This run uses the IHP SG13G2 PDK with a modified .lib file. The gates' delay, capacitance and power values were changed, so the results differ from those of the original IHP SG13G2. The other PDK files (.lef, .gds, wire RC) are unchanged.

===== config.mk =====
export PLATFORM = ihp-sg13g2
export DESIGN_NAME = tattr_dma
export DESIGN_NICKNAME = d
export VERILOG_FILES = /design/src/rtl/tattr_dma_pkg.sv /design/src/rtl/tattr_dma.sv
export SDC_FILE = /design/constraint.sdc
export NUM_CORES = 1
export LEC_CHECK = 0
export ABC_AREA = 1
export BUFFER_PORTS_ARGS = -buffer_cell sg13g2_buf_4
export CORE_MARGIN = 24
export CORE_UTILIZATION = 45
export DETAILED_ROUTE_END_ITERATION = 7
export GPL_ROUTABILITY_DRIVEN = 0
export LIB_FILES = /design/modified/sg13g2_stdcell_typ_1p20V_25C.lib
export PLACE_DENSITY = 0.68
export SETUP_SLACK_MARGIN = 0.3
export SLEW_MARGIN = 0
export SYNTH_ARGS = -nofsm -noshare
export SYNTH_HDL_FRONTEND = slang
export SYNTH_SLANG_ARGS = --single-unit

===== constraint.sdc =====
create_clock -name clk -period 1.7 [get_ports clk]
set_input_delay 0.51 -clock clk [delete_from_list [all_inputs] [get_ports clk]]
set_output_delay 0.51 -clock clk [all_outputs]
set_load 0.01 [all_outputs]

===== src/rtl/tattr_dma_pkg.sv =====
// Shared definitions for the tile-attribute DMA engine: register map,
// CTRL/STATUS bit positions and the transfer state encoding.
package tattr_dma_pkg;

  localparam logic [1:0] REG_SRC  = 2'd0;
  localparam logic [1:0] REG_DST  = 2'd1;
  localparam logic [1:0] REG_LEN  = 2'd2;
  localparam logic [1:0] REG_CTRL = 2'd3;

  localparam int unsigned CTRL_START   = 0;
  localparam int unsigned CTRL_WAIT_VB = 1;
  localparam int unsigned CTRL_IRQ_EN  = 2;
  localparam int unsigned CTRL_CLEAR   = 3;
  localparam int unsigned CTRL_ABORT   = 4;

  localparam int unsigned STAT_BUSY   = 0;
  localparam int unsigned STAT_DONE   = 1;
  localparam int unsigned STAT_ERROR  = 2;
  localparam int unsigned STAT_IRQ_EN = 3;

  typedef enum logic [2:0] {
    S_IDLE,
    S_WAIT_VB,
    S_REQ,
    S_WAIT_DATA,
    S_WRITE,
    S_DONE
  } state_t;

endpackage


===== src/rtl/tattr_dma.sv =====
// Copies a block of attribute bytes from 32-bit main memory into the video
// unit's tile attribute RAM, one byte per cycle, programmed via four MMIO registers.
module tattr_dma
  import tattr_dma_pkg::*;
#(
  parameter int unsigned TATTR_AW = 9,
  parameter int unsigned LEN_W    = 10
) (
  input  logic                clk,
  input  logic                rst_n,
  input  logic [1:0]          reg_addr,
  input  logic [31:0]         reg_wdata,
  input  logic                reg_wenable,
  output logic [31:0]         reg_rdata,
  input  logic                vblank,
  output logic                mem_req,
  output logic [31:0]         mem_addr,
  input  logic                mem_gnt,
  input  logic                mem_rvalid,
  input  logic [31:0]         mem_rdata,
  output logic [TATTR_AW-1:0] tattr_addr,
  output logic [7:0]          tattr_wdata,
  output logic                tattr_wenable,
  output logic                irq
);

  localparam logic [LEN_W:0] MAX_LEN = {{LEN_W{1'b0}}, 1'b1} << TATTR_AW;

  state_t r_state, w_state_next;

  logic [31:0]         r_src, r_addr, r_word;
  logic [TATTR_AW-1:0] r_dst, r_idx;
  logic [LEN_W-1:0]    r_len, r_cnt;
  logic [1:0]          r_lane;
  logic                r_irq_en, r_done, r_error, r_abort_pend;

  logic w_busy, w_wr_ctrl, w_start, w_abort, w_clear;
  logic w_bad_cfg, w_len_zero, w_launch, w_last_byte, w_word_end;

  assign w_busy      = (r_state != S_IDLE);
  assign w_wr_ctrl   = reg_wenable && (reg_addr == REG_CTRL);
  assign w_start     = w_wr_ctrl && reg_wdata[CTRL_START] && !w_busy;
  assign w_abort     = w_wr_ctrl && reg_wdata[CTRL_ABORT];
  assign w_clear     = w_wr_ctrl && reg_wdata[CTRL_CLEAR];
  assign w_bad_cfg   = (r_src[1:0] != 2'b00) || ({1'b0, r_len} > MAX_LEN);
  assign w_len_zero  = (r_len == '0);
  assign w_launch    = w_start && !w_bad_cfg && !w_len_zero;
  assign w_last_byte = (r_cnt == LEN_W'(1));
  assign w_word_end  = w_last_byte || (r_lane == 2'd3);

  always_ff @(posedge clk or negedge rst_n) begin
    if (!rst_n) r_state <= S_IDLE;
    else        r_state <= w_state_next;
  end

  always_comb begin
    w_state_next = r_state;
    case (r_state)
      S_IDLE:
        if (w_launch) w_state_next = reg_wdata[CTRL_WAIT_VB] ? S_WAIT_VB : S_REQ;
      S_WAIT_VB:
        if (w_abort)     w_state_next = S_IDLE;
        else if (vblank) w_state_next = S_REQ;
      // A grant coinciding with abort still owes us a response; it is absorbed in WAIT_DATA.
      S_REQ:
        if (mem_gnt)      w_state_next = S_WAIT_DATA;
        else if (w_abort) w_state_next = S_IDLE;
      S_WAIT_DATA:
        if (mem_rvalid) w_state_next = (w_abort || r_abort_pend) ? S_IDLE : S_WRITE;
      S_WRITE:
        if (w_abort)         w_state_next = S_IDLE;
        else if (w_word_end) w_state_next = w_last_byte ? S_DONE : S_REQ;
      S_DONE:
        w_state_next = S_IDLE;
      default:
        w_state_next = S_IDLE;
    endcase
  end

  always_ff @(posedge clk or negedge rst_n) begin
    if (!rst_n) begin
      r_src        <= '0;
      r_dst        <= '0;
      r_len        <= '0;
      r_irq_en     <= 1'b0;
      r_done       <= 1'b0;
      r_error      <= 1'b0;
      r_addr       <= '0;
      r_idx        <= '0;
      r_cnt        <= '0;
      r_word       <= '0;
      r_lane       <= '0;
      r_abort_pend <= 1'b0;
    end else begin
      if (reg_wenable && !w_busy) begin
        case (reg_addr)
          REG_SRC: r_src <= reg_wdata;
          REG_DST: r_dst <= reg_wdata[TATTR_AW-1:0];
          REG_LEN: r_len <= reg_wdata[LEN_W-1:0];
          default: ;
        endcase
      end
      if (w_wr_ctrl) r_irq_en <= reg_wdata[CTRL_IRQ_EN];
      // Clear is written before start so a combined write clears then starts.
      if (w_clear) begin
        r_done  <= 1'b0;
        r_error <= 1'b0;
      end
      if (w_start) begin
        if (w_bad_cfg) begin
          r_error <= 1'b1;
        end else if (w_len_zero) begin
          r_done <= 1'b1;
        end else begin
          r_done  <= 1'b0;
          r_error <= 1'b0;
          r_addr  <= r_src;
          r_idx   <= r_dst;
          r_cnt   <= r_len;
        end
      end
      case (r_state)
        S_IDLE: r_abort_pend <= 1'b0;
        S_REQ:
          if (mem_gnt && w_abort) r_abort_pend <= 1'b1;
        S_WAIT_DATA:
          if (mem_rvalid) begin
            r_word       <= mem_rdata;
            r_lane       <= 2'd0;
            r_addr       <= r_addr + 32'd4;
            r_abort_pend <= 1'b0;
          end else if (w_abort) begin
            r_abort_pend <= 1'b1;
          end
        S_WRITE:
          if (!w_abort) begin
            r_idx  <= r_idx + TATTR_AW'(1);
            r_cnt  <= r_cnt - LEN_W'(1);
            r_lane <= r_lane + 2'd1;
          end
        S_DONE: r_done <= 1'b1;
        default: ;
      endcase
    end
  end

  assign mem_req       = (r_state == S_REQ);
  assign mem_addr      = r_addr;
  assign tattr_wenable = (r_state == S_WRITE);
  assign tattr_addr    = r_idx;
  assign tattr_wdata   = r_word[{r_lane, 3'b000} +: 8];
  assign irq           = r_done & r_irq_en;

  always_comb begin
    reg_rdata = '0;
    case (reg_addr)
      REG_SRC: reg_rdata = r_src;
      REG_DST: reg_rdata[TATTR_AW-1:0] = r_dst;
      REG_LEN: reg_rdata[LEN_W-1:0] = r_len;
      default: begin
        reg_rdata[STAT_BUSY]   = w_busy;
        reg_rdata[STAT_DONE]   = r_done;
        reg_rdata[STAT_ERROR]  = r_error;
        reg_rdata[STAT_IRQ_EN] = r_irq_en;
      end
    endcase
  end

endmodule


===== ihp-sg13g2_excerpts/config.mk =====
# Some lines of ihp-sg13g2/config.mk
# The design's config.mk overrides what is set with ?=.
export DONT_USE_CELLS += \
sg13g2_lgcp_1 \
sg13g2_sighold \
sg13g2_slgcp_1 \
sg13g2_dfrbp_2
export MIN_ROUTING_LAYER    ?= Metal2
export MAX_ROUTING_LAYER    ?= Metal5

===== ihp-sg13g2_excerpts/tech.lef =====
# Some lines of ihp-sg13g2/lef/sg13g2_tech.lef
LAYER Metal2
  TYPE ROUTING ;
  DIRECTION VERTICAL ;
  PITCH 0.48 ;
  WIDTH 0.20 ;
END Metal2
LAYER Metal3
  TYPE ROUTING ;
  DIRECTION HORIZONTAL ;
  PITCH 0.42 ;
  WIDTH 0.20 ;
END Metal3
LAYER Metal4
  TYPE ROUTING ;
  DIRECTION VERTICAL ;
  PITCH 0.48 ;
  WIDTH 0.20 ;
END Metal4
LAYER Metal5
  TYPE ROUTING ;
  DIRECTION HORIZONTAL ;
  PITCH 0.42 ;
  WIDTH 0.20 ;
END Metal5
# Some lines of ihp-sg13g2/lef/sg13g2_stdcell.lef
SITE CoreSite
  CLASS CORE ;
  SIZE 0.48 BY 3.78 ;
END CoreSite

===== ihp-sg13g2_excerpts/setRC.tcl =====
# Some lines of ihp-sg13g2/setRC.tcl
# Resistance in kohm and capacitance in pF, per um of wire. Final timing uses extracted values instead.
set_layer_rc -layer Metal2 -resistance 2.53519E-03 -capacitance 1.69121E-04
set_layer_rc -layer Metal3 -resistance 1.54329E-03 -capacitance 1.82832E-04
set_layer_rc -layer Metal4 -resistance 6.31424E-04 -capacitance 1.66454E-04
set_layer_rc -layer Metal5 -resistance 6.84051E-04 -capacitance 8.57431E-05
set_wire_rc -signal -resistance 2.07259E-03 -capacitance 1.73072E-04
set_wire_rc -clock -resistance 2.48603E-03 -capacitance 1.44812E-04

===== ihp-sg13g2_excerpts/modified/cells.lib =====
/* Modified .lib (not the original IHP SG13G2 values) */
/* Excerpt of the modified library that the flow read. It holds, for a selection of cell families,
   the type with the most total area after synthesis of the first run. Some cells of the worst setup
   path after synthesis of the first run are included. Some of that path's arcs have their delay
   table, with only the index points near the path's slews and loads. Of an arc's conditions, only
   those that set its delay on the path are kept. Further tables are examples, with their first few
   index points only. Other cells, attributes and tables are omitted. */
/* /design/modified/sg13g2_stdcell_typ_1p20V_25C.lib (modified) */
library (sg13g2_stdcell_typ_1p20V_25C) {
  delay_model : table_lookup;
  capacitive_load_unit (1,pf);
  leakage_power_unit : "1pW";
  time_unit : "1ns";
  voltage_unit : "1V";
  nom_voltage : 1.2;
  power_lut_template (POWER_7x7ds1) {
    variable_1 : input_transition_time;
    variable_2 : total_output_net_capacitance;
  }
  lu_table_template (TIMING_DELAY_7x7ds1) {
    variable_1 : input_net_transition;
    variable_2 : total_output_net_capacitance;
  }
  power_lut_template (passive_POWER_7x1ds1) {
    variable_1 : input_transition_time;
  }
  cell (sg13g2_a21o_1) {
    area : 12.7008;
    cell_leakage_power : 277.018;
    pin (X) {
      direction : "output";
      function : "((A1*A2)+B1)";
      timing () {
        related_pin : "A1";
        timing_sense : positive_unate;
        timing_type : combinational;
        cell_rise (TIMING_DELAY_7x7ds1) {
          index_1 ("0.0186, 0.0966");
          index_2 ("0.001, 0.0234, 0.039");
          values ( \
            "0.0597688, 0.11208, 0.14465", \
            "0.0863158, 0.13872, 0.171274" \
          );
        }
      }
    }
    pin (A1) {
      direction : "input";
      capacitance : 0.00339697;
      rise_capacitance : 0.00338748;
      fall_capacitance : 0.00340649;
    }
    pin (A2) {
      direction : "input";
      capacitance : 0.00350918;
      rise_capacitance : 0.00356424;
      fall_capacitance : 0.0034541;
    }
    pin (B1) {
      direction : "input";
      capacitance : 0.00328954;
      rise_capacitance : 0.00336995;
      fall_capacitance : 0.00320914;
    }
  }
  cell (sg13g2_and2_1) {
    area : 9.072;
    cell_leakage_power : 299.99;
    pin (X) {
      direction : "output";
      function : "(A*B)";
      timing () {
        related_pin : "A";
        timing_sense : positive_unate;
        timing_type : combinational;
        cell_rise (TIMING_DELAY_7x7ds1) {
          index_1 ("0.0186, 0.0966, 0.174");
          index_2 ("0.001, 0.0234");
          values ( \
            "0.0424304, 0.0864525", \
            "0.0630318, 0.107677", \
            "0.076551, 0.121725" \
          );
        }
      }
    }
    pin (A) {
      direction : "input";
      capacitance : 0.00292394;
      rise_capacitance : 0.00292603;
      fall_capacitance : 0.00292185;
    }
    pin (B) {
      direction : "input";
      capacitance : 0.00291654;
      rise_capacitance : 0.00297792;
      fall_capacitance : 0.00285515;
    }
  }
  cell (sg13g2_buf_1) {
    area : 7.2576;
    cell_leakage_power : 130.174;
    pin (X) {
      direction : "output";
      function : "A";
      timing () {
        related_pin : "A";
        timing_sense : positive_unate;
        timing_type : combinational;
        cell_fall (TIMING_DELAY_7x7ds1) {
          index_1 ("0.0186, 0.0966, 0.174");
          index_2 ("0.001, 0.0234, 0.039");
          values ( \
            "0.0532253, 0.10897, 0.144202", \
            "0.0863361, 0.143557, 0.178856", \
            "0.106475, 0.165099, 0.200507" \
          );
        }
      }
    }
    pin (A) {
      direction : "input";
      capacitance : 0.00210495;
      rise_capacitance : 0.00213224;
      fall_capacitance : 0.00207767;
    }
  }
  cell (sg13g2_dfrbpq_1) {
    area : 48.9888;
    cell_leakage_power : 1102.71;
    pin (Q) {
      direction : "output";
      function : "IQ";
      timing () {
        related_pin : "CLK";
        timing_sense : non_unate;
        timing_type : rising_edge;
        cell_rise (TIMING_DELAY_7x7ds1) {
          index_1 ("0.0186, 0.0966");
          index_2 ("0.001, 0.0234");
          values ( \
            "0.161001, 0.228203", \
            "0.199699, 0.267493" \
          );
        }
      }
    }
    pin (CLK) {
      direction : "input";
      capacitance : 0.00271429;
      rise_capacitance : 0.00290996;
      fall_capacitance : 0.002486;
      internal_power () {
        rise_power (passive_POWER_7x1ds1) {
          index_1 ("0.0186, 0.0966");
          values ( \
            "0.0149132, 0.0143917" \
          );
        }
      }
    }
    pin (D) {
      direction : "input";
      capacitance : 0.00139123;
      rise_capacitance : 0.00138134;
      fall_capacitance : 0.00140113;
    }
    pin (RESET_B) {
      direction : "input";
      capacitance : 0.00498493;
      rise_capacitance : 0.00499466;
      fall_capacitance : 0.00497681;
    }
    ff (IQ,IQN) {
      clear : "RESET_B'";
      clocked_on : "CLK";
      next_state : "D";
    }
  }
  cell (sg13g2_inv_1) {
    area : 5.4432;
    cell_leakage_power : 86.3144;
    pin (Y) {
      direction : "output";
      function : "!(A)";
      timing () {
        related_pin : "A";
        timing_sense : negative_unate;
        timing_type : combinational;
        cell_rise (TIMING_DELAY_7x7ds1) {
          index_1 ("0.0186, 0.0966, 0.174");
          index_2 ("0.001, 0.0234, 0.039, 0.0648");
          values ( \
            "0.0121332, 0.0500892, 0.0756008, 0.117714", \
            "0.0235017, 0.0751536, 0.101682, 0.143931", \
            "0.029181, 0.0950077, 0.12463, 0.168712" \
          );
        }
      }
    }
    pin (A) {
      direction : "input";
      capacitance : 0.00332624;
      rise_capacitance : 0.00338627;
      fall_capacitance : 0.00326622;
    }
  }
  cell (sg13g2_mux2_1) {
    area : 18.144;
    cell_leakage_power : 266.046;
    pin (X) {
      direction : "output";
      function : "(!S*A0)+(S*A1)";
      timing () {
        related_pin : "S";
        timing_sense : negative_unate;
        timing_type : combinational;
        when : "(A0 * !A1)";
        cell_rise (TIMING_DELAY_7x7ds1) {
          index_1 ("0.0186, 0.0966, 0.174");
          index_2 ("0.001, 0.0234");
          values ( \
            "0.0936052, 0.149691", \
            "0.120579, 0.176749", \
            "0.137354, 0.193503" \
          );
        }
      }
      internal_power () {
        related_pin : "S";
        rise_power (POWER_7x7ds1) {
          index_1 ("0.0186, 0.0966, 0.174");
          index_2 ("0.001, 0.0234");
          values ( \
            "0.0117998, 0.0122946", \
            "0.0116811, 0.0121507", \
            "0.0116405, 0.0120181" \
          );
        }
      }
    }
    pin (A0) {
      direction : "input";
      capacitance : 0.00269713;
      rise_capacitance : 0.00273832;
      fall_capacitance : 0.00265594;
    }
    pin (A1) {
      direction : "input";
      capacitance : 0.00279807;
      rise_capacitance : 0.00283909;
      fall_capacitance : 0.00275705;
    }
    pin (S) {
      direction : "input";
      capacitance : 0.0048988;
      rise_capacitance : 0.00494369;
      fall_capacitance : 0.00485391;
    }
  }
  cell (sg13g2_nand2_1) {
    area : 7.2576;
    cell_leakage_power : 85.3079;
    pin (Y) {
      direction : "output";
      function : "!(A*B)";
      timing () {
        related_pin : "A";
        timing_sense : negative_unate;
        timing_type : combinational;
        cell_rise (TIMING_DELAY_7x7ds1) {
          index_1 ("0.0966, 0.174, 0.3294");
          index_2 ("0.001, 0.0234");
          values ( \
            "0.0266604, 0.0790029", \
            "0.0330494, 0.0996179", \
            "0.0410743, 0.131568" \
          );
        }
      }
      timing () {
        related_pin : "B";
        timing_sense : negative_unate;
        timing_type : combinational;
        cell_rise (TIMING_DELAY_7x7ds1) {
          index_1 ("0.0186, 0.0966");
          index_2 ("0.001, 0.0234");
          values ( \
            "0.0161523, 0.0550446", \
            "0.0318643, 0.0814185" \
          );
        }
      }
      internal_power () {
        related_pin : "B";
        rise_power (POWER_7x7ds1) {
          index_1 ("0.0186, 0.0966, 0.174");
          index_2 ("0.001, 0.0234");
          values ( \
            "0.00264705, 0.00284726", \
            "0.00244003, 0.00266253", \
            "0.00259791, 0.00257885" \
          );
        }
      }
    }
    pin (A) {
      direction : "input";
      capacitance : 0.0031168;
      rise_capacitance : 0.00316185;
      fall_capacitance : 0.00307176;
    }
    pin (B) {
      direction : "input";
      capacitance : 0.00321637;
      rise_capacitance : 0.00334371;
      fall_capacitance : 0.00308902;
    }
  }
  cell (sg13g2_nand4_1) {
    area : 10.8864;
    pin (Y) {
      direction : "output";
      function : "!(A*B*C*D)";
      timing () {
        related_pin : "A";
        timing_sense : negative_unate;
        timing_type : combinational;
        cell_fall (TIMING_DELAY_7x7ds1) {
          index_1 ("0.0186, 0.0966");
          index_2 ("0.001, 0.0234");
          values ( \
            "0.0348567, 0.144088", \
            "0.0508031, 0.164396" \
          );
        }
      }
    }
    pin (A) {
      direction : "input";
      capacitance : 0.00310071;
      rise_capacitance : 0.00313467;
      fall_capacitance : 0.00306675;
    }
    pin (B) {
      direction : "input";
      capacitance : 0.00325117;
      rise_capacitance : 0.00335554;
      fall_capacitance : 0.00314679;
    }
    pin (C) {
      direction : "input";
      capacitance : 0.0032714;
      rise_capacitance : 0.00338949;
      fall_capacitance : 0.0031533;
    }
    pin (D) {
      direction : "input";
      capacitance : 0.00323929;
      rise_capacitance : 0.00337097;
      fall_capacitance : 0.00310761;
    }
  }
  cell (sg13g2_nor2_1) {
    area : 7.2576;
    cell_leakage_power : 106.971;
    pin (Y) {
      direction : "output";
      function : "!(A+B)";
    }
    pin (A) {
      direction : "input";
      capacitance : 0.00249336;
      rise_capacitance : 0.00246999;
      fall_capacitance : 0.00251673;
    }
    pin (B) {
      direction : "input";
      capacitance : 0.00239363;
      rise_capacitance : 0.00245407;
      fall_capacitance : 0.00233318;
    }
  }
  cell (sg13g2_nor3_1) {
    area : 9.072;
    pin (Y) {
      direction : "output";
      function : "!(A+B+C)";
      timing () {
        related_pin : "B";
        timing_sense : negative_unate;
        timing_type : combinational;
        cell_rise (TIMING_DELAY_7x7ds1) {
          index_1 ("0.0186, 0.0966, 0.174");
          index_2 ("0.001, 0.0234, 0.039");
          values ( \
            "0.0584896, 0.221535, 0.333682", \
            "0.079116, 0.245093, 0.357541", \
            "0.0921869, 0.266609, 0.379124" \
          );
        }
      }
    }
    pin (A) {
      direction : "input";
      capacitance : 0.002469;
      rise_capacitance : 0.00243551;
      fall_capacitance : 0.00250249;
    }
    pin (B) {
      direction : "input";
      capacitance : 0.00247825;
      rise_capacitance : 0.00247037;
      fall_capacitance : 0.00248614;
    }
    pin (C) {
      direction : "input";
      capacitance : 0.00237698;
      rise_capacitance : 0.00244047;
      fall_capacitance : 0.0023135;
    }
  }
  cell (sg13g2_o21ai_1) {
    area : 9.072;
    cell_leakage_power : 146.902;
    pin (Y) {
      direction : "output";
      function : "!((A1+A2)*B1)";
      timing () {
        related_pin : "A1";
        timing_sense : negative_unate;
        timing_type : combinational;
        cell_rise (TIMING_DELAY_7x7ds1) {
          index_1 ("0.0186, 0.0966");
          index_2 ("0.001, 0.0234");
          values ( \
            "0.0427786, 0.143121", \
            "0.0610229, 0.16386" \
          );
        }
      }
    }
    pin (A1) {
      direction : "input";
      capacitance : 0.00394471;
      rise_capacitance : 0.00405309;
      fall_capacitance : 0.00383634;
    }
    pin (A2) {
      direction : "input";
      capacitance : 0.0039085;
      rise_capacitance : 0.00412722;
      fall_capacitance : 0.00368978;
    }
    pin (B1) {
      direction : "input";
      capacitance : 0.00375527;
      rise_capacitance : 0.00386056;
      fall_capacitance : 0.00364998;
    }
  }
  cell (sg13g2_or2_2) {
    area : 10.8864;
    cell_leakage_power : 341.282;
    pin (X) {
      direction : "output";
      function : "(A+B)";
      timing () {
        related_pin : "A";
        timing_sense : positive_unate;
        timing_type : combinational;
        cell_rise (TIMING_DELAY_7x7ds1) {
          index_1 ("0.0186, 0.0966");
          index_2 ("0.001, 0.0468");
          values ( \
            "0.0525961, 0.109168", \
            "0.0854164, 0.142595" \
          );
        }
      }
    }
    pin (A) {
      direction : "input";
      capacitance : 0.00211224;
      rise_capacitance : 0.00210216;
      fall_capacitance : 0.00212233;
    }
    pin (B) {
      direction : "input";
      capacitance : 0.00196392;
      rise_capacitance : 0.00200899;
      fall_capacitance : 0.00191885;
    }
  }
  cell (sg13g2_xor2_1) {
    area : 14.5152;
    cell_leakage_power : 327.126;
    pin (X) {
      direction : "output";
      function : "(A^B)";
      timing () {
        related_pin : "A";
        timing_sense : non_unate;
        timing_type : combinational;
        cell_rise (TIMING_DELAY_7x7ds1) {
          index_1 ("0.0186, 0.0966, 0.174");
          index_2 ("0.001, 0.0234, 0.039");
          values ( \
            "0.0487427, 0.158254, 0.233257", \
            "0.0724919, 0.185727, 0.260974", \
            "0.0870255, 0.208853, 0.284731" \
          );
        }
      }
    }
    pin (A) {
      direction : "input";
      capacitance : 0.00586018;
      rise_capacitance : 0.00592992;
      fall_capacitance : 0.00579042;
    }
    pin (B) {
      direction : "input";
      capacitance : 0.00523832;
      rise_capacitance : 0.00532111;
      fall_capacitance : 0.00515554;
    }
  }
}

# results with the modified .lib
# Use of the excerpt's cells after synthesis of the first run
# synth_cell_usage
lib_cell	n	area_um2
dfrbpq_1	143	7005.4
nand2_1	223	1618.4
mux2_1	50	907.2
inv_1	116	631.4
o21ai_1	62	562.5
buf_1	34	246.8
nand4_1	21	228.6
nor2_1	24	174.2
a21o_1	7	88.9
nor3_1	4	36.3
xor2_1	2	29.0
or2_2	1	10.9
and2_1	1	9.1
types not in the excerpt (15)	195	1859.5
total	883	13408.2

# Slew, load and delay along the worst setup path after synthesis of the first run
# OpenSTA, ideal clock, no wires.
# synth_launch
kind	input -> register
port_arrival_ns	0.5100
# synth_path_arcs
lib_cell	pins	edges	in_slew_ns	fanout	load_cap_pF	arc_delay_ns
nand2_1	B -> Y	rise -> fall	0.0000	1	0.0033	0.0234
inv_1	A -> Y	fall -> rise	0.0174	6	0.0191	0.0425
nand2_1	A -> Y	rise -> fall	0.0495	5	0.0166	0.0670
nor3_1	B -> Y	fall -> rise	0.0652	2	0.0067	0.1127
nand2_1	B -> Y	rise -> fall	0.1027	4	0.0140	0.0750
inv_1	A -> Y	fall -> rise	0.0588	9	0.0286	0.0717
nand2_1	A -> Y	rise -> fall	0.0743	2	0.0062	0.0434
nand2_1	B -> Y	fall -> rise	0.0344	2	0.0070	0.0303
inv_1	A -> Y	rise -> fall	0.0270	2	0.0052	0.0190
buf_1	A -> X	fall -> fall	0.0141	10	0.0313	0.1248
nand2_1	A -> Y	fall -> rise	0.1043	1	0.0031	0.0324
nand4_1	A -> Y	rise -> fall	0.0248	3	0.0122	0.0911
mux2_1	S -> X	fall -> rise	0.1028	1	0.0014	0.1229
# synth_path_end
t_arrival_ns	1.3662
t_required_ns	1.5797
slack_ns	0.2135

# results with the modified .lib
==> reports/results.txt, run 1 <==
DR vias/cell -> 5.82
Vias post-DR -> 7017
Combinational Power Share -> 0.249
Die H -> 221 um
Cell Int Power -> 17.8 mW
Latest clock arrival within the worst-skew pair -> 370 ps
Cell Pwr Density -> 1140 nW/um^2
Critical Path RT -> 1950 ps
Htree depth -> 5
Clock buffer depth -> 3
Synth cell types -> 28
Worst setup path class -> flop to flop
Length of the first detailed-routing pass in iterations -> 5
Most common cell in the netlist -> nand2_1
Worst setup SP type -> flop
GRT Resource Usage Total -> 0.0879
Final Hold Viols -> 0
Core area -> 29300 sq um
Area Overhead vs Synth -> 42.2%
Slew margin rel. -> 0.904
Starting DRT DRC Count -> 345
Tightest Pin Transition -> 240 ps
Yosys top cell by area -> dfrbpq_1
Largest net degree at the start of global routing -> 17
Register bit total from synthesis -> 143
Share of layout cells above drive strength 1 -> 0.299
Clk network pwr share -> 0.295
Hold slack -> 252 ps
CTS tree -> done
Clock Sinks -> 143
Filler Cell Count -> 1438
Pre-CTS worst setup slack -> 61.3 ps
Num ports -> 156
DIE AREA -> 48700 sq um
CP delay by family, top -> simple AND/OR/NAND/NOR gates
DIE WIDTH -> 221 um
Slowest-stage cell, CP -> dfrbpq_2
Tapcells -> 0
Final Setup Violations -> 0
RSZ-0062 raised after global routing -> true
Port buffer count -> 155
Seq pwr share -> 0.456
Switching power -> 3.93 mW
Critical Path Max Stage Delay -> 190 ps
Final Critical Period -> 1560 ps
Leak -> 981 nW
Slew Limit Fails -> 0
Initial antenna violation count -> 0
Drt total wl -> 32500 um
Max cap viols -> 0
Final ANT Viol Nets -> 0
GRT overflow -> 0
Worst hold path type -> flop to flop
Sequential fraction of the synthesis area -> 0.522
Clock skew -> 11.4 ps
Post-Syn Area -> 13400 sq um
Max-fanout violation count -> 1
Status -> complete, but fails checks
Avg Cell Area, Syn -> 15.2 sq um
Worst path cell trace -> nand3_1 > nor3_2 > nand4_1 > nor2_2 > nand4_1 > buf_1 > nor2_2 > nand4_1 > nor2_2 > nand4_1 > nor2_2 > nand4_1 > nor2_2 > nand2_1 > nand2b_1 > nand3_1 > nand2b_1
First-pass GRT wire length -> 49000 um
Crit path capture type -> flop
Most frequent cells after synthesis -> nand2_1 (223), dfrbpq_1 (143), inv_1 (116), nand3_1 (116), o21ai_1 (62)
Final #Nets -> 1264
Sequential cell area -> 7020 sq um
Initial Util -> 0.457
Final TNS setup -> 0 ps
Vias in the first global route -> 7119
Synth warn -> 1
Multi-input gate area -> 5630 sq um
Sw frac -> 0.181
Period Utilization, post-route -> 0.920
Fin worst setup slack -> 135 ps
Diode count -> 0
Post-synthesis net count -> 955
Max IR drop VDD -> 0.0195 V
Root Buffer -> buf_8
Crit Path Max Fanout -> 7
CTS hold repair buffers -> 0
Top-area cell type share of the netlist area -> 0.522
Cells after synthesis -> 883
DR WL/cell -> 27.0 um
Drc violations -> 0
Critical path arrival -> 1820 ps
Critical path buffers and inverters -> 1
Floorplan row count -> 45
Post-DP HPWL -> 24500 um
Failing checks -> fanout limit
Achievable Freq -> 0.639 GHz
Predominant post-synthesis flop cell -> dfrbpq_1
Synth area leaders -> dfrbpq_1 (52%), nand2_1 (12%), nand3_1 (7.8%)
Reg clk slew, reported paths -> 30 ps
CTS Buf Count -> 49
-- power groups by stage --
stage / Clock [mW] / Sequential [mW] / Combinational, mW
6_report: 6.41 / 9.92 / 5.41
5_1_grt: 6.62 / 10.1 / 5.81
4_1_cts: 6.45 / 9.90 / 5.28
3_5_place_dp: 0 / 9.90 / 4.77
3_3_place_gp: 0 / 9.89 / 4.72
2_1_floorplan: 0 / 9.68 / 2.53
-- logic make-up after synthesis --
family                 share of synthesized area
AO/OA/AOI/OAI                             0.0603
multiplexers                              0.0677
XOR/XNOR                                 0.00217
buffers and inverters                     0.0709
flip-flops                                 0.522
AND/OR/NAND/NOR                            0.276
-- routing by layer --
metal / GRT usage / up-vias / wire, um
Metal1: - / 3624 / -
Metal3: 0.139 / 161 / 14200
Metal2: 0.218 / 3228 / 17300
Metal4: 0.00309 / 4 / 1040
Metal5: 0 / - / 6
-- tightest hold or removal path, cell delays in order (launching register included) --
cell	delay, ps
dfrbpq_1	180
nand2_1	30
inv_1	10
-- cells in the final DEF, fill, tap and decap left out, drive strengths merged, types with 2 or more instances in the layout --
cell type / netlist / layout
buf: 37 / 359
nand2: 224 / 224
dfrbpq: 143 / 143
inv: 117 / 117
nand3: 116 / 116
o21ai: 62 / 62
mux2: 50 / 50
nand2b: 41 / 41
nor2: 29 / 29
nand4: 21 / 21
a21o: 7 / 7
a21oi: 7 / 7
a22oi: 6 / 6
nor2b: 6 / 6
nor3: 5 / 5
nand3b: 3 / 3
nor4: 2 / 2
xor2: 2 / 2
a221oi: 2 / 2
or2: 2 / 2
-- path summary, 6_finish.rpt --
| check | startpoint | endpoint | slack, ps | depth (start not counted) |
|---|---|---|---|---|
| max in group asynchronous | rst_n | r_src[6]$_DFFE_PN0P_ | 860 | 3 |
| min in group asynchronous | rst_n | mem_addr[11]$_DFF_PN0_ | 380 | 1 |
| min | mem_addr[0]$_DFFE_PN0P_ | mem_addr[0]$_DFFE_PN0P_ | 250 | 2 |
| max | mem_addr[2]$_DFF_PN0_ | mem_addr[30]$_DFF_PN0_ | 140 | 17 |
| max reg2reg | mem_addr[2]$_DFF_PN0_ | mem_addr[30]$_DFF_PN0_ | 140 | 17 |
| min reg2reg | mem_addr[0]$_DFFE_PN0P_ | mem_addr[0]$_DFFE_PN0P_ | 250 | 2 |
-- flip-flops by register name, indices dropped and copies added, names as in the netlist, 3 cells and up --
register    cells
mem_addr       32
r_cnt          10
r_dst           9
r_len          10
r_src          32
r_state         3
r_word         32
tattr_addr      9
-- metrics by stage --
| stage | std cells | total power, mW | area, sq um | utilization |
|---|---|---|---|---|
| after global placement | 1084 | 14.6 | 16200 | 0.551 |
| after detailed placement | 1084 | 14.7 | 16200 | 0.551 |
| after CTS | 1196 | 21.6 | 18800 | 0.641 |
| final | 1205 | 21.7 | 19100 | 0.651 |
| after floorplan | 883 | 12.2 | 13400 | - |
| after global routing | 1205 | 22.5 | 19100 | 0.651 |
-- repair_timing --
item / in CTS / in global routing
gates cloned: 0 / 0
endpoints found under the hold margin: 0 / 0
pin swaps: 14 / 18
setup buffers: 48 / 9
endpoints found under the setup margin: 52 / 78
gates resized for setup: 116 / 39
-- area by class of cell --
class                           count  area share
Timing Repair Buffer              295       0.214
Multi-Input combinational cell    586       0.295
Sequential cell                   143       0.368
Inverter                          117      0.0367
Clock buffer                       64      0.0860
(Power assumes the default switching activity.)
==> inputs of run 2 (changes only) <==
--- a/config.mk
+++ b/config.mk
@@ -8,11 +8,11 @@
 export ABC_AREA = 1
 export BUFFER_PORTS_ARGS = -buffer_cell sg13g2_buf_4
 export CORE_MARGIN = 24
-export CORE_UTILIZATION = 45
+export CORE_UTILIZATION = 56
 export DETAILED_ROUTE_END_ITERATION = 7
 export GPL_ROUTABILITY_DRIVEN = 0
 export LIB_FILES = /design/modified/sg13g2_stdcell_typ_1p20V_25C.lib
-export PLACE_DENSITY = 0.68
+export PLACE_DENSITY = 0.94
 export SETUP_SLACK_MARGIN = 0.3
 export SLEW_MARGIN = 0
 export SYNTH_ARGS = -nofsm -noshare
# results with the modified .lib
==> run 2 against run 1 <==
Against the previous run: the run ends with fanout limit, setup timing unresolved; worst hold slack got worse by 1.7 ps; sequential cell count unchanged; final cell count increased by 1.9%; clock power increased by 3%; critical path type unchanged; critical endpoint is now mem_addr[18]$_DFF_PN0_.
==> reports/results.txt, run 2 (synthesis gave the netlist of run 1 again) <==
Total Power -> 22.9 mW (+5.4%)
GRT overflow -> 0 (unchanged)
CP delay by family, top -> simple AND/OR/NAND/NOR gates
Htree depth -> 5 (unchanged)
Fin worst setup slack -> -156 ps (-291 ps)
Period Utilization, post-route -> 1.09 (+0.171)
RSZ-0062 raised after global routing -> true
Drt total wl -> 45700 um (+40%)
Clock skew -> 16.6 ps (+5.24 ps)
Tapcells -> 0 (unchanged)
Core area -> 23400 sq um (-20%)
Fin util -> 0.831 (+0.181)
Initial Util -> 0.574 (+0.116)
Clock Sinks -> 143 (unchanged)
Slew Limit Fails -> 0 (unchanged)
Worst Hold Depth -> 2 (unchanged)
Achievable Freq -> 0.539 GHz (-16%)
Worst setup SP type -> flop
Final ANT Viol Nets -> 0 (unchanged)
Tightest Pin Transition -> 280 ps (+40.0 ps)
Cell Pwr Density -> 1180 nW/um^2 (+3.4%)
Initial antenna violation count -> 0 (unchanged)
Largest net degree at the start of global routing -> 17 (unchanged)
Worst setup path class -> flop to flop
Fin cells -> 1228 (+1.9%)
Status -> complete, but fails checks
Root Buffer -> buf_8
Max cap viols -> 0 (unchanged)
Critical path arrival -> 2100 ps (+280 ps)
Vias post-DR -> 8692 (+24%)
Crit Path Max Fanout -> 3 (-4)
Max IR drop VDD -> 0.0143 V (-27%)
Worst path cell trace -> nand3_1 > nor3_2 > buf_1 > nand4_1 > nor2_2 > nand4_1 > nor2_2 > nand4_1 > buf_1 > buf_1 > buf_1 > buf_1 > buf_1 > buf_1 > buf_1 > buf_2 > nand2_2 > nand3_1 > nand3_1
Metal4 routed WL -> 7530 um (+620%)
Post-DP HPWL -> 25100 um (+2.5%)
Commonest cells after routing, fill and taps aside -> nand2_1 (183), dfrbpq_1 (131), buf_4 (119)
Final Hold Viols -> 0 (unchanged)
Critical Path Max Stage Delay -> 200 ps (about the same)
FF-to-FF setup slack -> -160 ps (-290 ps)
Failing checks -> fanout limit, setup timing
Die H -> 203 um (-8.1%)
Final Setup Violations -> 13 (+13)
Hold Path Origin -> mem_addr[1]$_DFFE_PN0P_
Final #Nets -> 1287 (+1.8%)
Crit path capture type -> flop
Floorplan row count -> 40 (-11%)
First-pass GRT wire length -> 62700 um (+28%)
Reg clk slew, reported paths -> 30 ps (about the same)
Critical path buffers and inverters -> 9 (+8)
Area Overhead vs Synth -> 44.9%
Worst hold path type -> flop to flop
Critical path's most frequent cell -> buf_1
Metal3 Wirelength -> 16200 um (+14%)
Max-fanout violation count -> 1 (unchanged)
Metal2 Wirelength -> 21600 um (+25%)
Share of layout cells above drive strength 1 -> 0.300 (+0.00173)
Slowest-stage cell, CP -> dfrbpq_2
Starting DRT DRC Count -> 1138 (+230%)
Vias in the first global route -> 7959 (+12%)
Critical Path RT -> 1940 ps (about the same)
Latest clock arrival within the worst-skew pair -> 370 ps (about the same)
Placed cells -> 1095 (+1.0%)
Port buffer count -> 155 (unchanged)
Slew margin rel. -> 0.888 (-0.0159)
Clock buffer depth -> 3 (unchanged)
Commonest non-fill, non-tap cell in the layout -> nand2_1
Worst hold path endpoint -> mem_addr[1]$_DFFE_PN0P_
RR Startpoint -> mem_addr[4]$_DFF_PN0_
DR WL/cell -> 37.2 um (+38%)
GRT Resource Usage Total -> 0.135 (+0.0471)
Length of the first detailed-routing pass in iterations -> 5 (unchanged)
DR vias/cell -> 7.08 (+22%)
Final TNS setup -> -651 ps (-651 ps)
Num ports -> 156 (unchanged)
Reg2reg end -> mem_addr[18]$_DFF_PN0_
R2R cell count -> 19 (+2)
Hold slack -> 250 ps (-1.67 ps)
DIE WIDTH -> 203 um (-8.1%)
Final Critical Period -> 1860 ps (+291 ps)
Diode count -> 0 (unchanged)
Leak -> 623 nW (-36%)
DIE AREA -> 41100 sq um (-16%)
CTS hold repair buffers -> 0 (unchanged)
Drc violations -> 0 (unchanged)
CTS tree -> done
CTS Buf Count -> 49 (unchanged)
[run 2: layout make-up]
cell class / instances / area [sq um]
fillers: 697 / 3940
multi-input cells: 586 / 5660
clock buffers: 64 / 1640
flip-flops and latches: 143 / 7030
inverters: 117 / 715
repair buffers: 318 / 4390
[run 2: how the worst max path moves through the flow]
stage	to	depth (start not counted)	start
finish	mem_addr[18]$_DFF_PN0_	19	mem_addr[4]$_DFF_PN0_
global route	mem_addr[18]$_DFF_PN0_	19	mem_addr[5]$_DFF_PN0_
CTS	mem_addr[31]$_DFF_PN0_	15	mem_addr[4]$_DFF_PN0_
detailed placement	mem_addr[31]$_DFF_PN0_	15	mem_addr[2]$_DFF_PN0_
global placement	reg_rdata[3]	7	reg_addr[1]
floorplan	mem_addr[29]$_DFF_PN0_	17	mem_addr[2]$_DFF_PN0_
[run 2: worst reg2reg max path, stage by stage, from the launching register on]
cell	delay, ps
dfrbpq_2	200
nand3_1	120
nor3_2	100
buf_1	100
nand4_1	110
nor2_2	70
nand4_1	110
nor2_2	100
nand4_1	120
buf_1	110
buf_1	70
buf_1	70
buf_1	60
buf_1	60
buf_1	70
buf_1	70
buf_2	90
nand2_2	30
nand3_1	60
nand3_1	30
[run 2: timing repair]
item	in CTS	in global routing
pin swaps	20	17
setup buffers	52	17
resized for setup	128	68
endpoints found under the setup margin	51	90
[run 2: metrics by stage]
stage | instance area, sq um | setup WS, ps
6_report | 19400 | -156
2_1_floorplan | 13400 | 271
5_1_grt | 19400 | -208
4_1_cts | 18900 | 139
3_3_place_gp | 16100 | 96.8
3_5_place_dp | 16100 | -10.4
[run 2: per-layer routing]
metal,GRT usage,share of wire,up-vias
Metal5,0.000587,0.0064,-
Metal4,0.0425,0.16,66
Metal3,0.171,0.36,859
Metal2,0.352,0.47,4086
Metal1,-,-,3681
[run 2: where the power goes]
part           internal (mW)  switching [mW]  total [mW]
Sequential              9.03            1.08        10.1
Clock                   5.24            1.36        6.59
Combinational           3.91            2.29        6.20
==> inputs of run 3 (changes only) <==
--- a/config.mk
+++ b/config.mk
@@ -5,7 +5,6 @@
 export SDC_FILE = /design/constraint.sdc
 export NUM_CORES = 1
 export LEC_CHECK = 0
-export ABC_AREA = 1
 export BUFFER_PORTS_ARGS = -buffer_cell sg13g2_buf_4
 export CORE_MARGIN = 24
 export CORE_UTILIZATION = 56
# results with the modified .lib
==> run 3 against run 2 <==
Against the previous run: the flow finishes with violations (fanout limit); critical path depth is 12 lower; power fell by 6.0%; synthesized cell count decreased by 21%; sequential power about the same; non-clock buffer count is 54 lower; worst setup slack improved by 330 ps; via count down 21%; die area shrank 0.38%; critical path type is now primary input to primary output; largest power group unchanged.
==> reports/results.txt, run 3 <==
Status -> complete, but fails checks
Failing checks -> fanout limit
Final Hold Viols -> 0 (unchanged)
Critical Path Max Stage Delay -> 110 ps (-90 ps)
Die H -> 202 um (-0.19%)
Filler Cell Count -> 787 (+13%)
Area Overhead vs Synth -> 37.8%
Worst path cell trace -> buf_16 > buf_16 > buf_16 > nor2b_1 > a21oi_1 > o21ai_1 > buf_4
Final Setup Violations -> 0 (-13)
Synth cell types -> 36 (+29%)
Worst setup SP type -> primary input
Fin cells -> 976 (-21%)
Initial antenna violation count -> 0 (unchanged)
Floorplan row count -> 40 (unchanged)
Final TNS setup -> 0 ps (+651 ps)
Fin worst setup slack -> 178 ps (+333 ps)
Post-DP HPWL -> 23700 um (-5.6%)
Predominant post-synthesis flop cell -> dfrbpq_1
Synth area leaders -> dfrbpq_1 (53%), mux2_1 (12%), mux4_1 (3.4%)
Slowest-stage cell, CP -> buf_4
Vias in the first global route -> 6551 (-18%)
Critical Path RT -> 1190 ps (-750 ps)
Clock buffer depth -> 3 (unchanged)
Diode count -> 0 (unchanged)
Tapcells -> 0 (unchanged)
Most common cell in the netlist -> dfrbpq_1
First-pass GRT wire length -> 50700 um (-19%)
Top-area cell type share of the netlist area -> 0.525 (+0.00264)
Clock skew -> 7.71 ps (-8.89 ps)
Post-synthesis net count -> 771 (-19%)
Main combinational cell family by area after synthesis -> simple AND/OR/NAND/NOR gates
FF-to-FF setup slack -> 290 ps (+450 ps)
Tightest Pin Transition -> 435 ps (+155 ps)
Cells after synthesis -> 699 (-21%)
Achievable Freq -> 0.657 GHz (+22%)
Critical path's most frequent cell -> buf_16
Yosys top cell by area -> dfrbpq_1
Reg clk slew, reported paths -> 20 ps (about the same)
DR WL/cell -> 37.0 um (-0.56%)
Final ANT Viol Nets -> 0 (unchanged)
Drc violations -> 0 (unchanged)
Fin util -> 0.789 (-0.0419)
CTS hold repair buffers -> 0 (unchanged)
Port buffer count -> 155 (unchanged)
GRT Resource Usage Total -> 0.108 (-0.0270)
CTS Buf Count -> 49 (unchanged)
Share of layout cells above drive strength 1 -> 0.306 (+0.00586)
Compound-Gate Fraction of Synth Area -> 0.0835 (+0.0231)
CTS tree -> done
Drt total wl -> 36100 um (-21%)
Xor/xnor cell area share of the yosys netlist -> 0.00653 (+0.00436)
GRT overflow -> 0 (unchanged)
Crit Path Max Fanout -> 7 (+4)
Total Power -> 21.5 mW (-6.0%)
Mux cell area share after synthesis -> 0.150 (+0.0822)
Post-Syn Area -> 13300 sq um (-0.50%)
Final Critical Period -> 1520 ps (-333 ps)
Clock Sinks -> 143 (unchanged)
Critical path arrival -> 1010 ps (-1090 ps)
Placed cells -> 885 (-19%)
Worst hold path type -> flop to flop
Placed Area -> 15700 sq um (-2.5%)
Leak -> 674 nW (+8.2%)
Pre-CTS worst setup slack -> 24.9 ps (+35.4 ps)
Hold slack -> 254 ps (+4.04 ps)
RSZ-0062 raised after global routing -> true
Sequential cell area -> 7020 sq um (about the same)
Largest net degree at the start of global routing -> 17 (unchanged)
Slew Limit Fails -> 0 (unchanged)
DR vias/cell -> 7.04 (-0.54%)
Initial Util -> 0.573 (-0.00109)
Register bit total from synthesis -> 143 (unchanged)
Slew margin rel. -> 0.826 (-0.0620)
DIE AREA -> 40900 sq um (-0.38%)
Latest clock arrival within the worst-skew pair -> 360 ps (about the same)
Cell Pwr Density -> 1170 nW/um^2 (-0.70%)
Crit path capture type -> primary output
Multi-input gate area -> 5610 sq um (-0.87%)
Final #Nets -> 1035 (-20%)
Htree depth -> 5 (unchanged)
Final instance area -> 18400 sq um (-5.3%)
Num ports -> 156 (unchanged)
DIE WIDTH -> 202 um (-0.19%)
Core area -> 23300 sq um (-0.31%)
Length of the first detailed-routing pass in iterations -> 5 (unchanged)
Vias post-DR -> 6871 (-21%)
Fraction of the mapped netlist area in simple logic gates -> 0.176 (-0.100)
Max cap viols -> 0 (unchanged)
Most frequent cells after synthesis -> dfrbpq_1 (143), mux2_1 (85), nand2_1 (51)
Max IR drop VDD -> 0.0175 V (+22%)
Avg Cell Area, Syn -> 19.1 sq um (+26%)
Starting DRT DRC Count -> 698 (-39%)
Max-fanout violation count -> 1 (unchanged)
Period Utilization, post-route -> 0.896 (-0.196)
Worst setup path class -> primary input to primary output
Sequential fraction of the synthesis area -> 0.525 (+0.00264)
Commonest cells after routing, fill and taps aside -> buf_4 (134), dfrbpq_1 (134), mux2_1 (85)
Synth warn -> 1 (unchanged)
Root Buffer -> buf_8
## run 3: cell types whose count changed in the layout (fill, tap and decap cells not counted), moves of 34 or more
cell / delta
buf_1: -56
inv_1: -52
mux2_1: +35
nand2_1: -135
nand2_2: -37
nand2b_1: -34
nand3_1: -75
## run 3: cell families after synthesis
| family | Yosys count |
|---|---|
| mux | 97 |
| flops | 143 |
| buf+inv | 84 |
| simple gates | 258 |
| compound gates | 111 |
| xor+xnor | 6 |
## run 3: path summary, 6_finish.rpt
check | from | to | cells after the start
max reg2reg | r_state[2]$_DFFE_PN0P_ | mem_addr[20]$_DFF_PN0_ | 9
min in group asynchronous | rst_n | mem_addr[13]$_DFF_PN0_ | 2
min | mem_addr[1]$_DFFE_PN0P_ | mem_addr[1]$_DFFE_PN0P_ | 1
max in group asynchronous | rst_n | r_abort_pend$_DFFE_PN0P_ | 3
min reg2reg | mem_addr[1]$_DFFE_PN0P_ | mem_addr[1]$_DFFE_PN0P_ | 1
max | reg_addr[1] | reg_rdata[7] | 7
## run 3: what timing repair did
action / CTS / global route
setup endpoints to repair: 72 / 86
endpoints found under the hold margin: 0 / 0
pin swaps: 9 / 9
resized for setup: 71 / 33
setup buffers: 19 / 8
## run 3: final cells by class
class / instances / area share
clock buffer: 64 / 0.0892
timing repair buffer: 264 / 0.214
sequential: 143 / 0.382
inverter: 33 / 0.0101
multi-input combinational: 472 / 0.305
## run 3: layer usage
| layer | track usage | up-vias | wire, um |
|---|---|---|---|
| Metal1 | - | 3147 | - |
| Metal2 | 0.288 | 3261 | 18300 |
| Metal3 | 0.153 | 447 | 14200 |
| Metal4 | 0.00628 | 16 | 3530 |
| Metal5 | 0 | - | 77 |
## run 3: where the power goes
| part | total [mW] | internal [mW] | switching (mW) |
|---|---|---|---|
| registers | 9.99 | 8.98 | 1.01 |
| logic | 5.07 | 3.51 | 1.57 |
| clock network | 6.47 | 5.23 | 1.24 |
## run 3: critical path, delay by kind of cell
kind	cells	cell delay, ps
compound gates	2	120
simple gates	1	60
buf+inv	4	330
